`config.mk`:
```
export PLATFORM = ihp-sg13g2
export DESIGN_NAME = proc_ctrl_flat
export DESIGN_NICKNAME = d
export VERILOG_FILES = /design/src/rtl/proc_ctrl_if.sv /design/src/rtl/proc_ctrl.sv /design/src/flat_wrapper.sv
export SDC_FILE = /design/constraint.sdc
export NUM_CORES = 1
export LEC_CHECK = 0
export BUFFER_PORTS_ARGS = -buffer_cell sg13g2_buf_4
export CAP_MARGIN = 20
export CORE_MARGIN = 18
export CORE_UTILIZATION = 36
export DETAILED_ROUTE_END_ITERATION = 12
export HOLD_SLACK_MARGIN = 0.12
export SYNTH_ARGS = -nofsm -noshare
export SYNTH_HDL_FRONTEND = slang
export SYNTH_SLANG_ARGS = --single-unit
export TNS_END_PERCENT = 5
```
`constraint.sdc`:
```
create_clock -name clk_i -period 0.88 [get_ports clk_i]
set_input_delay 0.088 -clock clk_i [delete_from_list [all_inputs] [get_ports clk_i]]
set_output_delay 0.088 -clock clk_i [all_outputs]
set_load 0.02 [all_outputs]
```
`src/rtl/proc_ctrl_if.sv`:
```
// Bus-processor control interface: run/data inputs toward the controller and the
// IR strobe, bus-source selects, load enables and debug state coming back out.
interface proc_ctrl_if;
  logic        run;
  logic [15:0] din;
  logic        ir_in;
  logic [0:7]  rout;     // rout[0] selects R0
  logic        gout;
  logic        din_out;
  logic [0:7]  rin;      // rin[0] loads R0
  logic        ain;
  logic        gin;
  logic        add_sub;
  logic        done;
  logic [1:0]  state;
  logic [8:0]  ir;

  modport master (
    input  run, din,
    output ir_in, rout, gout, din_out, rin, ain, gin, add_sub, done, state, ir
  );

  modport slave (
    output run, din,
    input  ir_in, rout, gout, din_out, rin, ain, gin, add_sub, done, state, ir
  );
endinterface

```
`src/rtl/proc_ctrl.sv`:
```
// Control FSM for the 16-bit bus processor: fetches a 9-bit instruction into IR
// and sequences bus-source selects and load enables over steps T0..T3.
module proc_ctrl #(
  parameter int IW = 9
) (
  input  logic          clk_i,
  input  logic          reset_i,
  proc_ctrl_if.master   bus
);

  typedef enum logic [1:0] {
    T0 = 2'd0,
    T1 = 2'd1,
    T2 = 2'd2,
    T3 = 2'd3
  } step_e;

  typedef enum logic [2:0] {
    OP_MV  = 3'b000,
    OP_MVI = 3'b001,
    OP_ADD = 3'b010,
    OP_SUB = 3'b011
  } opcode_e;

  step_e         state_q, state_d;
  logic [IW-1:0] ir_q, ir_d;
  logic [2:0]    opcode;
  logic [2:0]    reg_x;
  logic [2:0]    reg_y;

  assign opcode = ir_q[IW-1 -: 3];
  assign reg_x  = ir_q[IW-4 -: 3];
  assign reg_y  = ir_q[IW-7 -: 3];

  // Index 0 is the leftmost bit, so R0 maps to the MSB of the select vector.
  function automatic logic [0:7] reg_sel(input logic [2:0] idx);
    logic [0:7] v;
    v      = '0;
    v[idx] = 1'b1;
    return v;
  endfunction

  // NOTE: state registers use non-blocking assignments so every flop samples
  // pre-edge values; the reset is synchronous, so it lives inside the clocked branch.
  always_ff @(posedge clk_i) begin
    if (reset_i) begin
      state_q <= T0;
      ir_q    <= '0;
    end else begin
      state_q <= state_d;
      ir_q    <= ir_d;
    end
  end

  // NOTE: every output and next-state value gets a default before the case so
  // no path leaves a signal unassigned and no latch is inferred.
  always_comb begin
    state_d     = state_q;
    ir_d        = ir_q;
    bus.ir_in   = 1'b0;
    bus.rout    = '0;
    bus.gout    = 1'b0;
    bus.din_out = 1'b0;
    bus.rin     = '0;
    bus.ain     = 1'b0;
    bus.gin     = 1'b0;
    bus.add_sub = 1'b0;
    bus.done    = 1'b0;

    unique case (state_q)
      T0: begin
        if (bus.run) begin
          bus.ir_in = 1'b1;
          ir_d      = bus.din[15 -: IW];
          state_d   = T1;
        end
      end
      T1: begin
        unique case (opcode)
          OP_MV: begin
            bus.rout = reg_sel(reg_y);
            bus.rin  = reg_sel(reg_x);
            bus.done = 1'b1;
            state_d  = T0;
          end
          OP_MVI: begin
            bus.din_out = 1'b1;
            bus.rin     = reg_sel(reg_x);
            bus.done    = 1'b1;
            state_d     = T0;
          end
          OP_ADD, OP_SUB: begin
            bus.rout = reg_sel(reg_x);
            bus.ain  = 1'b1;
            state_d  = T2;
          end
          default: begin
            // Undefined opcodes retire as a NOP.
            bus.done = 1'b1;
            state_d  = T0;
          end
        endcase
      end
      T2: begin
        bus.rout    = reg_sel(reg_y);
        bus.gin     = 1'b1;
        bus.add_sub = opcode[0];
        state_d     = T3;
      end
      T3: begin
        bus.gout = 1'b1;
        bus.rin  = reg_sel(reg_x);
        bus.done = 1'b1;
        state_d  = T0;
      end
      default: state_d = T0;
    endcase
  end

  assign bus.state = state_q;
  assign bus.ir    = ir_q;

endmodule

```
`src/flat_wrapper.sv`:
```
// flat-port wrapper written by rule: the top's interface ports become plain ports
module proc_ctrl_flat 
#(
  parameter int IW = 9
)
  (clk_i, reset_i, bus_run, bus_din, bus_ir_in, bus_rout, bus_gout, bus_din_out, bus_rin, bus_ain, bus_gin, bus_add_sub, bus_done, bus_state, bus_ir);
  proc_ctrl_if bus_i ();
  input  logic clk_i;
  input  logic reset_i;
  input wire logic [$bits(bus_i.run)-1:0] bus_run;
  input wire logic [$bits(bus_i.din)-1:0] bus_din;
  output wire logic [$bits(bus_i.ir_in)-1:0] bus_ir_in;
  output wire logic [$bits(bus_i.rout)-1:0] bus_rout;
  output wire logic [$bits(bus_i.gout)-1:0] bus_gout;
  output wire logic [$bits(bus_i.din_out)-1:0] bus_din_out;
  output wire logic [$bits(bus_i.rin)-1:0] bus_rin;
  output wire logic [$bits(bus_i.ain)-1:0] bus_ain;
  output wire logic [$bits(bus_i.gin)-1:0] bus_gin;
  output wire logic [$bits(bus_i.add_sub)-1:0] bus_add_sub;
  output wire logic [$bits(bus_i.done)-1:0] bus_done;
  output wire logic [$bits(bus_i.state)-1:0] bus_state;
  output wire logic [$bits(bus_i.ir)-1:0] bus_ir;
  assign bus_i.run = bus_run;
  assign bus_i.din = bus_din;
  assign bus_ir_in = bus_i.ir_in;
  assign bus_rout = bus_i.rout;
  assign bus_gout = bus_i.gout;
  assign bus_din_out = bus_i.din_out;
  assign bus_rin = bus_i.rin;
  assign bus_ain = bus_i.ain;
  assign bus_gin = bus_i.gin;
  assign bus_add_sub = bus_i.add_sub;
  assign bus_done = bus_i.done;
  assign bus_state = bus_i.state;
  assign bus_ir = bus_i.ir;
  proc_ctrl #(.IW(IW)) u_core (.clk_i(clk_i), .reset_i(reset_i), .bus(bus_i));
endmodule
```
==> results of run 1 <==
## through the flow
step / instance area (um2) / hold slack (ps) / setup TNS, ps / util, % / cells
floorplan: 1727 / 146.1 / -132.6 / - / 133
global placement: 2537 / 239.0 / -23.49 / 58.74 / 199
detailed placement: 2537 / 240.6 / -163.0 / 58.74 / 199
CTS: 2872 / 126.2 / -2601 / 66.51 / 217
global route: 2885 / 125.6 / -4525 / 66.81 / 217
finish: 2885 / 127.1 / -2622 / 66.81 / 217
## critical path, cell delays in order (launching register included)
cell and delay [ps]:
dfrbpq_2 220, nor2b_2 180, buf_8 120, nand4_1 90, nand3_1 80, buf_4 110
## repair_timing
item	CTS	global route
pin swaps	2	1
setup endpoints to repair	23	27
hold buffers	12	0
setup buffers	2	0
gates resized for setup	16	4
hold endpoints to repair	10	0
## layer usage
| layer | share of wire, % | GRT usage [%] | vias up |
|---|---|---|---|
| Metal5 | 0 | 0 | - |
| Metal4 | 0.94 | 0 | 0 |
| Metal3 | 44 | 8.857 | 19 |
| Metal2 | 55 | 16.86 | 539 |
| Metal1 | - | - | 635 |
## worst paths after layout
kind / startpoint / endpoint / slack (ps) / cells after the start
setup / recovery: u_core.bus.state[0]$_SDFFE_PP0P_ / bus_rout[3] / -180 / 5
hold / removal: bus_run / u_core.bus.ir[2]$_SDFFE_PP0P_ / 130 / 3
setup reg to reg: u_core.bus.state[0]$_SDFFE_PP0P_ / u_core.bus.ir[0]$_SDFFE_PP0P_ / 30 / 5
hold reg to reg: u_core.bus.ir[3]$_SDFFE_PP0P_ / u_core.bus.ir[3]$_SDFFE_PP0P_ / 360 / 2
## sequential cells by signal, summed over array words and instances (netlist names)
register / count
u_core.bus.state: 2
u_core.bus.ir: 9
## power groups by stage
stage	clock (W)	combinational [W]	sequential, W
CTS	0.000181	0.000347	0.000729
finish	0.000178	0.000350	0.000730
floorplan	0	0.000141	0.000750
global placement	0	0.000293	0.000738
detailed placement	0	0.000298	0.000738
global route	0.000206	0.000378	0.000732
## layout make-up
cell class	count	area, um2
fill	225	1433
timing repair buffer	90	1198
multi-input combinational	98	1011
sequential	11	547.9
tie	11	79.83
clock buffer	3	27.22
inverter	3	16.33
clock inverter	1	5.443
## cell usage after synthesis
master	count	share of area (%)
nor3_1	7	3.8
nand3b_1	6	4.6
tiehi	1	0.44
o21ai_1	11	6.0
buf_2	2	1.1
nand2b_2	1	0.88
buf_1	3	1.3
nand3_1	19	10
dfrbpq_1	11	33
nand2_1	1	0.44
nand2b_1	3	1.6
inv_1	3	0.99
nor2_2	2	1.3
nor4_1	4	2.6
buf_8	3	4.3
nor2b_2	1	0.77
and2_1	4	2.2
buf_4	2	1.8
or2_2	1	0.66
nand4_1	12	7.9
nor2b_1	5	2.7
nor2_1	8	3.5
or4_1	2	1.8
and3_1	1	0.77
a21oi_1	10	5.5
## cells by family after synthesis
kind of cell | after synthesis
flip-flops | 11
buffers and inverters | 13
other | 1
AND/OR/NAND/NOR | 77
AO/OA/AOI/OAI | 21
==> out/metrics.cfg, run 1 <==
[logic_synthesis]
synthMuxAreaShare_pct=0
synth_xor_area_share_pct=0
avgSynthCellArea_um2=13.45
syn_area_um2=1655
yosys_warnings=1
syn_inst=123
synth-seq-cells=11
synthSimpleGateAreaFrac_pct=46.05
synth_compound_area_share_pct=11.51
synth_comb_area_leader=simple AND/OR/NAND/NOR gates
synth.distinct_cells=25
yosysSeqAreaShare_pct=32.57

[timing]
timing.final.ws_setup_ps=-180.4
worst_pin_slew_ps=170.3
finalSetupViolations=22
drv_fanout=0
rsz0062_at_grt=yes
min_period_ps=1060
fmax_mhz=943.0
finClkSkew_ps=6.923
slew_violations=0
period_share_pct=120.5
max_slew_margin_pct=93.21
hold_viol=0

[finish]
syn2layout_area_growth_pct=74.34
antennaDiodeCount=0
final_cell_mix=buf_4 (45), buf_1 (21), nand3_1 (19)
final_common_cell=buf_4
nNetsFinal=237
layout-drive-gt1-share_pct=35.94

[outcome]
violations=setup timing
run_status=finished, violations left

[pwr]
finalPower_w=0.001258
switching_share_pct=23.54
combPwrFrac_pct=27.8
power_density_nw_per_um2=436.2
clkPwrFrac_pct=14.1
p_int_w=0.0009621
ir_worst_vdd_mv=6.089
netSwitchingPower_w=0.0002963
p_seq_share_pct=58.0
power_leakage_nw=114.3

[drt]
drc=0
ant_nets=0
routed_wirelength_um=4686
drt_pass1_iterations=4
wirelength_metal2_um=2600
drt_iter0_markers=66
vias=1193
wl_per_cell_um=21.59
metal4_length_um=44
viasPerCell=5.498
wl_metal3_um=2040

[floorplan]
row_count=17
die_y_um=103.8
die_w_um=103.8
taps=0
io_pins=53
design.die.area_um2=10770
core_um2=4318
start_util_pct=38.32

[clock_network]
cts-root-buf=buf_2
cts_buffer_depth=2
clk_pin_slew_ps=70
cts_tree=built
cts_buffers=3
clk_latency_ps=170
numClockSinks=11
h-tree-depth=1

[place]
place_ws_ps=-47.02
gp_congestion=0.5318
port-buffer-count=45
dp_hpwl_um=3707

[critical_path]
critPathLaunchType=register
critPathRequiredTime_ps=790
arrival_ps=970
critPathMaxFanout=8
worst-setup-path-type=register to output port
cp-end-kind=output port

[global_routing]
antenna_found_initial=0
grt_pass1_wl_um=7495
grtUsageTotal_pct=6.165
grt-ovfl-total=0
grt_pass1_vias=1212
grt_max_degree=9

[min_path]
hold_class=input pin to register

[flow_run]
maxCapViolCount=0

Power figures use the tool's default switching activity.
==> inputs of run 2 (changes only) <==
--- a/config.mk
+++ b/config.mk
@@ -7,10 +7,11 @@
 export LEC_CHECK = 0
 export BUFFER_PORTS_ARGS = -buffer_cell sg13g2_buf_4
 export CAP_MARGIN = 20
-export CORE_MARGIN = 18
-export CORE_UTILIZATION = 36
+export CORE_AREA = 18 18 81 84
 export DETAILED_ROUTE_END_ITERATION = 12
+export DIE_AREA = 0 0 99 102
 export HOLD_SLACK_MARGIN = 0.12
+export PLACE_DENSITY_LB_ADDON = 0.1
 export SYNTH_ARGS = -nofsm -noshare
 export SYNTH_HDL_FRONTEND = slang
 export SYNTH_SLANG_ARGS = --single-unit
==> run 2 against run 1 <==
The flow still finishes with violations (setup timing). Highest routed layer unchanged. Power up 0.72%. Critical endpoint is now bus_rout[5]. Core utilization rose by 5.2 points. Fmax shrank 0.38%. Global-route usage increased by 0.29 points. Die area is 6.3% lower.
==> out/metrics.cfg, run 2 (synthesis results as in run 1) <==
[pwr]
netSwitchingPower_w=0.0002972
clkPwrFrac_pct=14.1
ir_worst_vdd_mv=9.135
power_density_nw_per_um2=438.8
p_seq_share_pct=57.7
combPwrFrac_pct=28.2
power_leakage_nw=100.3
switching_share_pct=23.44
p_int_w=0.0009703

[outcome]
violations=setup timing
run_status=finished, violations left

[floorplan]
die_y_um=102
die_w_um=99
taps=0
start_util_pct=41.27
row_count=17
design.die.area_um2=10100
core_um2=4010
io_pins=53

[timing]
worst_pin_slew_ps=169.5
max_slew_margin_pct=93.24
rsz0062_at_grt=yes
hold_viol=0
period_share_pct=121.0
timing.final.ws_setup_ps=-184.5
fmax_mhz=939.4
drv_fanout=0
finalSetupViolations=21
slew_violations=0
min_period_ps=1065
hold_slack_ps=230.3
finClkSkew_ps=4.979

[critical_path]
arrival_ps=980
path_delay_family=buffers and inverters
critPathMaxFanout=7
critPathRequiredTime_ps=790
cp_slowest_cell=dfrbpq_2
cp-end-kind=output port
r2r_cells=5
crit_cells=6
critPathLaunchType=register
cp.buffers_inverters=3
worst-setup-path-type=register to output port
critPathMaxStageDelay_ps=220
path_common_cell=buf_8
cp_cell_sequence=buf_8 > nor2b_2 > buf_8 > nand4_1 > nand3b_1 > buf_4

[finish]
nNetsFinal=236
layout-drive-gt1-share_pct=37.04
antennaDiodeCount=0
final_cell_mix=buf_4 (43), nand3_1 (19), buf_1 (18)
largest_reg_flops=9
regArea_um2=546.1
final_common_cell=buf_4
syn2layout_area_growth_pct=74.56
fill_cells=181
instances_no_fill=216
multi_input_area_um2=992.5
fin_util_pct=72.04

[clock_network]
cts_tree=built
numClockSinks=11
h-tree-depth=1
cts_buffer_depth=2
cts-root-buf=buf_2
cts_buffers=3
clk_latency_ps=170
clk_pin_slew_ps=70

[drt]
ant_nets=0
drc=0
drt_iter0_markers=66
viasPerCell=5.606
routed_wirelength_um=4558
vias=1211
drt_pass1_iterations=4
wl_per_cell_um=21.10

[global_routing]
grt_pass1_wl_um=7336
grtUsageTotal_pct=6.456
antenna_found_initial=0
grt_pass1_vias=1188
grt_max_degree=9
grt-ovfl-total=0

[flow_run]
maxCapViolCount=0

[min_path]
hold_depth=4
hold_class=input pin to register

[place]
place_ws_ps=-38.56
dp_cells=200
port-buffer-count=45
dp_hpwl_um=3731
gp_congestion=0.4866

## run 2: area by class of cell
| cell class | instances | share of cell area [%] |
|---|---|---|
| repair buffers | 89 | 42.21 |
| multi-input cells | 98 | 34.36 |
| flip-flops and latches | 11 | 18.91 |
| tie cells | 11 | 2.764 |
| clock buffers | 3 | 0.9422 |
| inverters | 3 | 0.6281 |
| clock inverters | 1 | 0.1884 |
## run 2: stage by stage
step	instance area [um2]	setup TNS [ps]	total power [W]
3_3_place_gp	2524	0	0.001022
2_1_floorplan	1727	-132.6	0.0008905
4_1_cts	2845	-2713	0.001263
3_5_place_dp	2524	-146.9	0.001030
5_1_grt	2889	-4591	0.001322
6_report	2889	-2666	0.001268
## run 2: timing repair
item	in CTS	in global routing
endpoints found under the setup margin	22	27
setup buffers	1	0
hold endpoints to repair	10	0
pin swaps	6	3
gates resized for setup	18	8
hold buffers	11	0
## run 2: worst reg2reg max path: stages (launching register included)
cell      delay [ps]
dfrbpq_2         220
buf_2             90
or2_2            150
buf_8             90
o21ai_1           90
a21oi_1           80
## run 2: worst paths after layout
check | start | end | slack [ps]
max | u_core.bus.ir[8]$_SDFFE_PP0P_ | bus_rout[5] | -180
max reg2reg | u_core.bus.state[1]$_SDFFE_PP0P_ | u_core.bus.ir[2]$_SDFFE_PP0P_ | 50
min reg2reg | u_core.bus.ir[0]$_SDFFE_PP0P_ | u_core.bus.ir[0]$_SDFFE_PP0P_ | 360
min | bus_run | u_core.bus.state[0]$_SDFFE_PP0P_ | 230
## run 2: routing by layer
layer	part of all wire, %	vias up	routed length (um)	track usage [%]
Metal2	57	551	2610	17.91
Metal3	40	25	1838	8.696
Metal5	0	-	0	0
Metal1	-	635	-	-
Metal4	2.4	0	109	0.1881
## run 2: power by group through the flow
| stage | combinational, W | sequential (W) | clock [W] |
|---|---|---|---|
| finish | 0.000357 | 0.000731 | 0.000179 |
| detailed placement | 0.000291 | 0.000739 | 0 |
| CTS | 0.000349 | 0.000730 | 0.000184 |
| floorplan | 0.000141 | 0.000750 | 0 |
| global placement | 0.000284 | 0.000738 | 0 |
| global route | 0.000383 | 0.000734 | 0.000204 |
==> inputs of run 3 (changes only) <==
==> constraint.sdc (replaced) <==
create_clock -name clk_i -period 1.1 [get_ports clk_i]
set_input_delay 0.11 -clock clk_i [delete_from_list [all_inputs] [get_ports clk_i]]
set_output_delay 0.11 -clock clk_i [all_outputs]
set_load 0.02 [all_outputs]
==> run 3 against run 2 <==
The flow still finishes with violations (setup timing). Sequential power is 19% lower. Sequential cell count stayed put. Clock skew is 3.4 ps higher. First-iteration DRC count is 14% lower. Global-route usage is 0.48 points lower. Critical endpoint is now bus_rout[7]. Largest cell class unchanged. Largest power group unchanged. Highest routed layer unchanged.
==> out/metrics.cfg, run 3 (synthesis results as in run 1) <==
[drt]
wl_per_cell_um=22.35
drc=0
ant_nets=0
routed_wirelength_um=4537
viasPerCell=5.709
drt_pass1_iterations=4
drt_iter0_markers=57
vias=1159

[clock_network]
clk_pin_slew_ps=70
cts_buffers=3
cts-root-buf=buf_2
cts_tree=built
numClockSinks=11
cts_buffer_depth=2
h-tree-depth=1
clk_latency_ps=170

[global_routing]
grtUsageTotal_pct=5.976
grt-ovfl-total=0
antenna_found_initial=0
grt_pass1_wl_um=6710
grt_pass1_vias=1047
grt_max_degree=9

[floorplan]
core_um2=4010
taps=0
row_count=17
io_pins=53
design.die.area_um2=10100
die_y_um=102
die_w_um=99
start_util_pct=41.27

[timing]
slew_violations=0
hold_viol=0
worst_pin_slew_ps=177.4
timing.final.ws_setup_ps=-0.5550
min_period_ps=1101
hold_slack_ps=124.3
rsz0062_at_grt=yes
period_share_pct=100.1
finalSetupViolations=1
max_slew_margin_pct=92.93
finClkSkew_ps=8.338
fmax_mhz=908.6
drv_fanout=0

[critical_path]
critPathRequiredTime_ps=990
arrival_ps=990
worst-setup-path-type=register to output port
r2r_setup_slack_ps=110
cp_cell_sequence=nor2b_2 > buf_8 > nand4_1 > nand3_1 > buf_4
critPathMaxFanout=7
critPathMaxStageDelay_ps=220
path_delay_family=simple AND/OR/NAND/NOR gates
critPathLaunchType=register
cp.buffers_inverters=2
cp-end-kind=output port
cp_slowest_cell=dfrbpq_2

[finish]
final_cell_mix=buf_4 (45), nand3_1 (19), buf_1 (17)
syn2layout_area_growth_pct=63.71
antennaDiodeCount=0
final_common_cell=buf_4
nNetsFinal=223
layout-drive-gt1-share_pct=36.95
largest_reg_flops=9

[pwr]
power_leakage_nw=104.4
ir_worst_vdd_mv=3.523
power_density_nw_per_um2=361.4

[place]
gp_congestion=0.4901
dp_hpwl_um=3465
place_ws_ps=83.24
port-buffer-count=45

[outcome]
violations=setup timing
run_status=finished, violations left

[flow_run]
maxCapViolCount=0

[min_path]
hold_class=input pin to register

## run 3: cell types whose count changed in the layout (fill, tap and decap cells not counted), moves of 2 or more
cell	previous run	this run
dfrbpq_2	4	6
buf_2	11	5
nor2_1	6	8
dlygate4sd3_1	11	8
buf_4	43	45
nor2_2	4	2
buf_8	9	4
nor3_2	0	2
nor3_1	7	5
dfrbpq_1	7	5
## run 3: layout make-up
cell class	instances	area, um2
Clock buffer	3	27.22
Fill cell	211	1301
Tie cell	11	79.83
Inverter	3	18.14
Sequential cell	11	549.8
Clock inverter	1	5.443
Multi-Input combinational cell	98	1009
Timing Repair Buffer	76	1020
## run 3: worst paths after layout
check                                   startpoint                       endpoint  cells after the start
setup reg to reg  u_core.bus.state[1]$_SDFFE_PP0P_  u_core.bus.ir[5]$_SDFFE_PP0P_                      6
setup / recovery  u_core.bus.state[0]$_SDFFE_PP0P_                    bus_rout[7]                      5
hold reg to reg      u_core.bus.ir[0]$_SDFFE_PP0P_  u_core.bus.ir[0]$_SDFFE_PP0P_                      2
hold / removal                          bus_din[9]  u_core.bus.ir[2]$_SDFFE_PP0P_                      3
## run 3: report_power, final
part	switching (W)	internal (W)	total (W)
logic	0.000124	0.000126	0.000250
registers	0.0000226	0.000567	0.000590
clock network	0.0000821	0.0000572	0.000139
total	0.000228	0.000751	0.000979
## run 3: repair_timing
action | CTS | global route
hold endpoints to repair | 7 | 1
setup endpoints to repair | 16 | 16
gates resized for setup | 8 | 13
cloned | 0 | 0
setup buffers | 1 | 8
hold buffers | 7 | 1
pin swaps | 0 | 2
## run 3: metal layers
metal   GRT usage, %  vias to the layer above  wire length, um
Metal1             -                      607                -
Metal2         16.69                      528             2598
Metal3         8.101                       24             1856
Metal4             0                        0               82
Metal5             0                        -                0
## run 3: worst min-delay path: stages
cell and delay (ps):
buf_4 60, nand3_1 30, a21oi_1 50
## run 3: metrics by stage
step                area [um2]  power [W]  utilization [%]  TNS (ps)  cells
floorplan                 1727  0.0007124                -         0    133
finish                    2709  0.0009789            67.56   -0.5550    203
global route              2709   0.001019            67.56    -704.2    203
global placement          2346  0.0007936            58.51         0    182
detailed placement        2346  0.0007976            58.51         0    182
CTS                       2547  0.0009554            63.53    -60.49    194
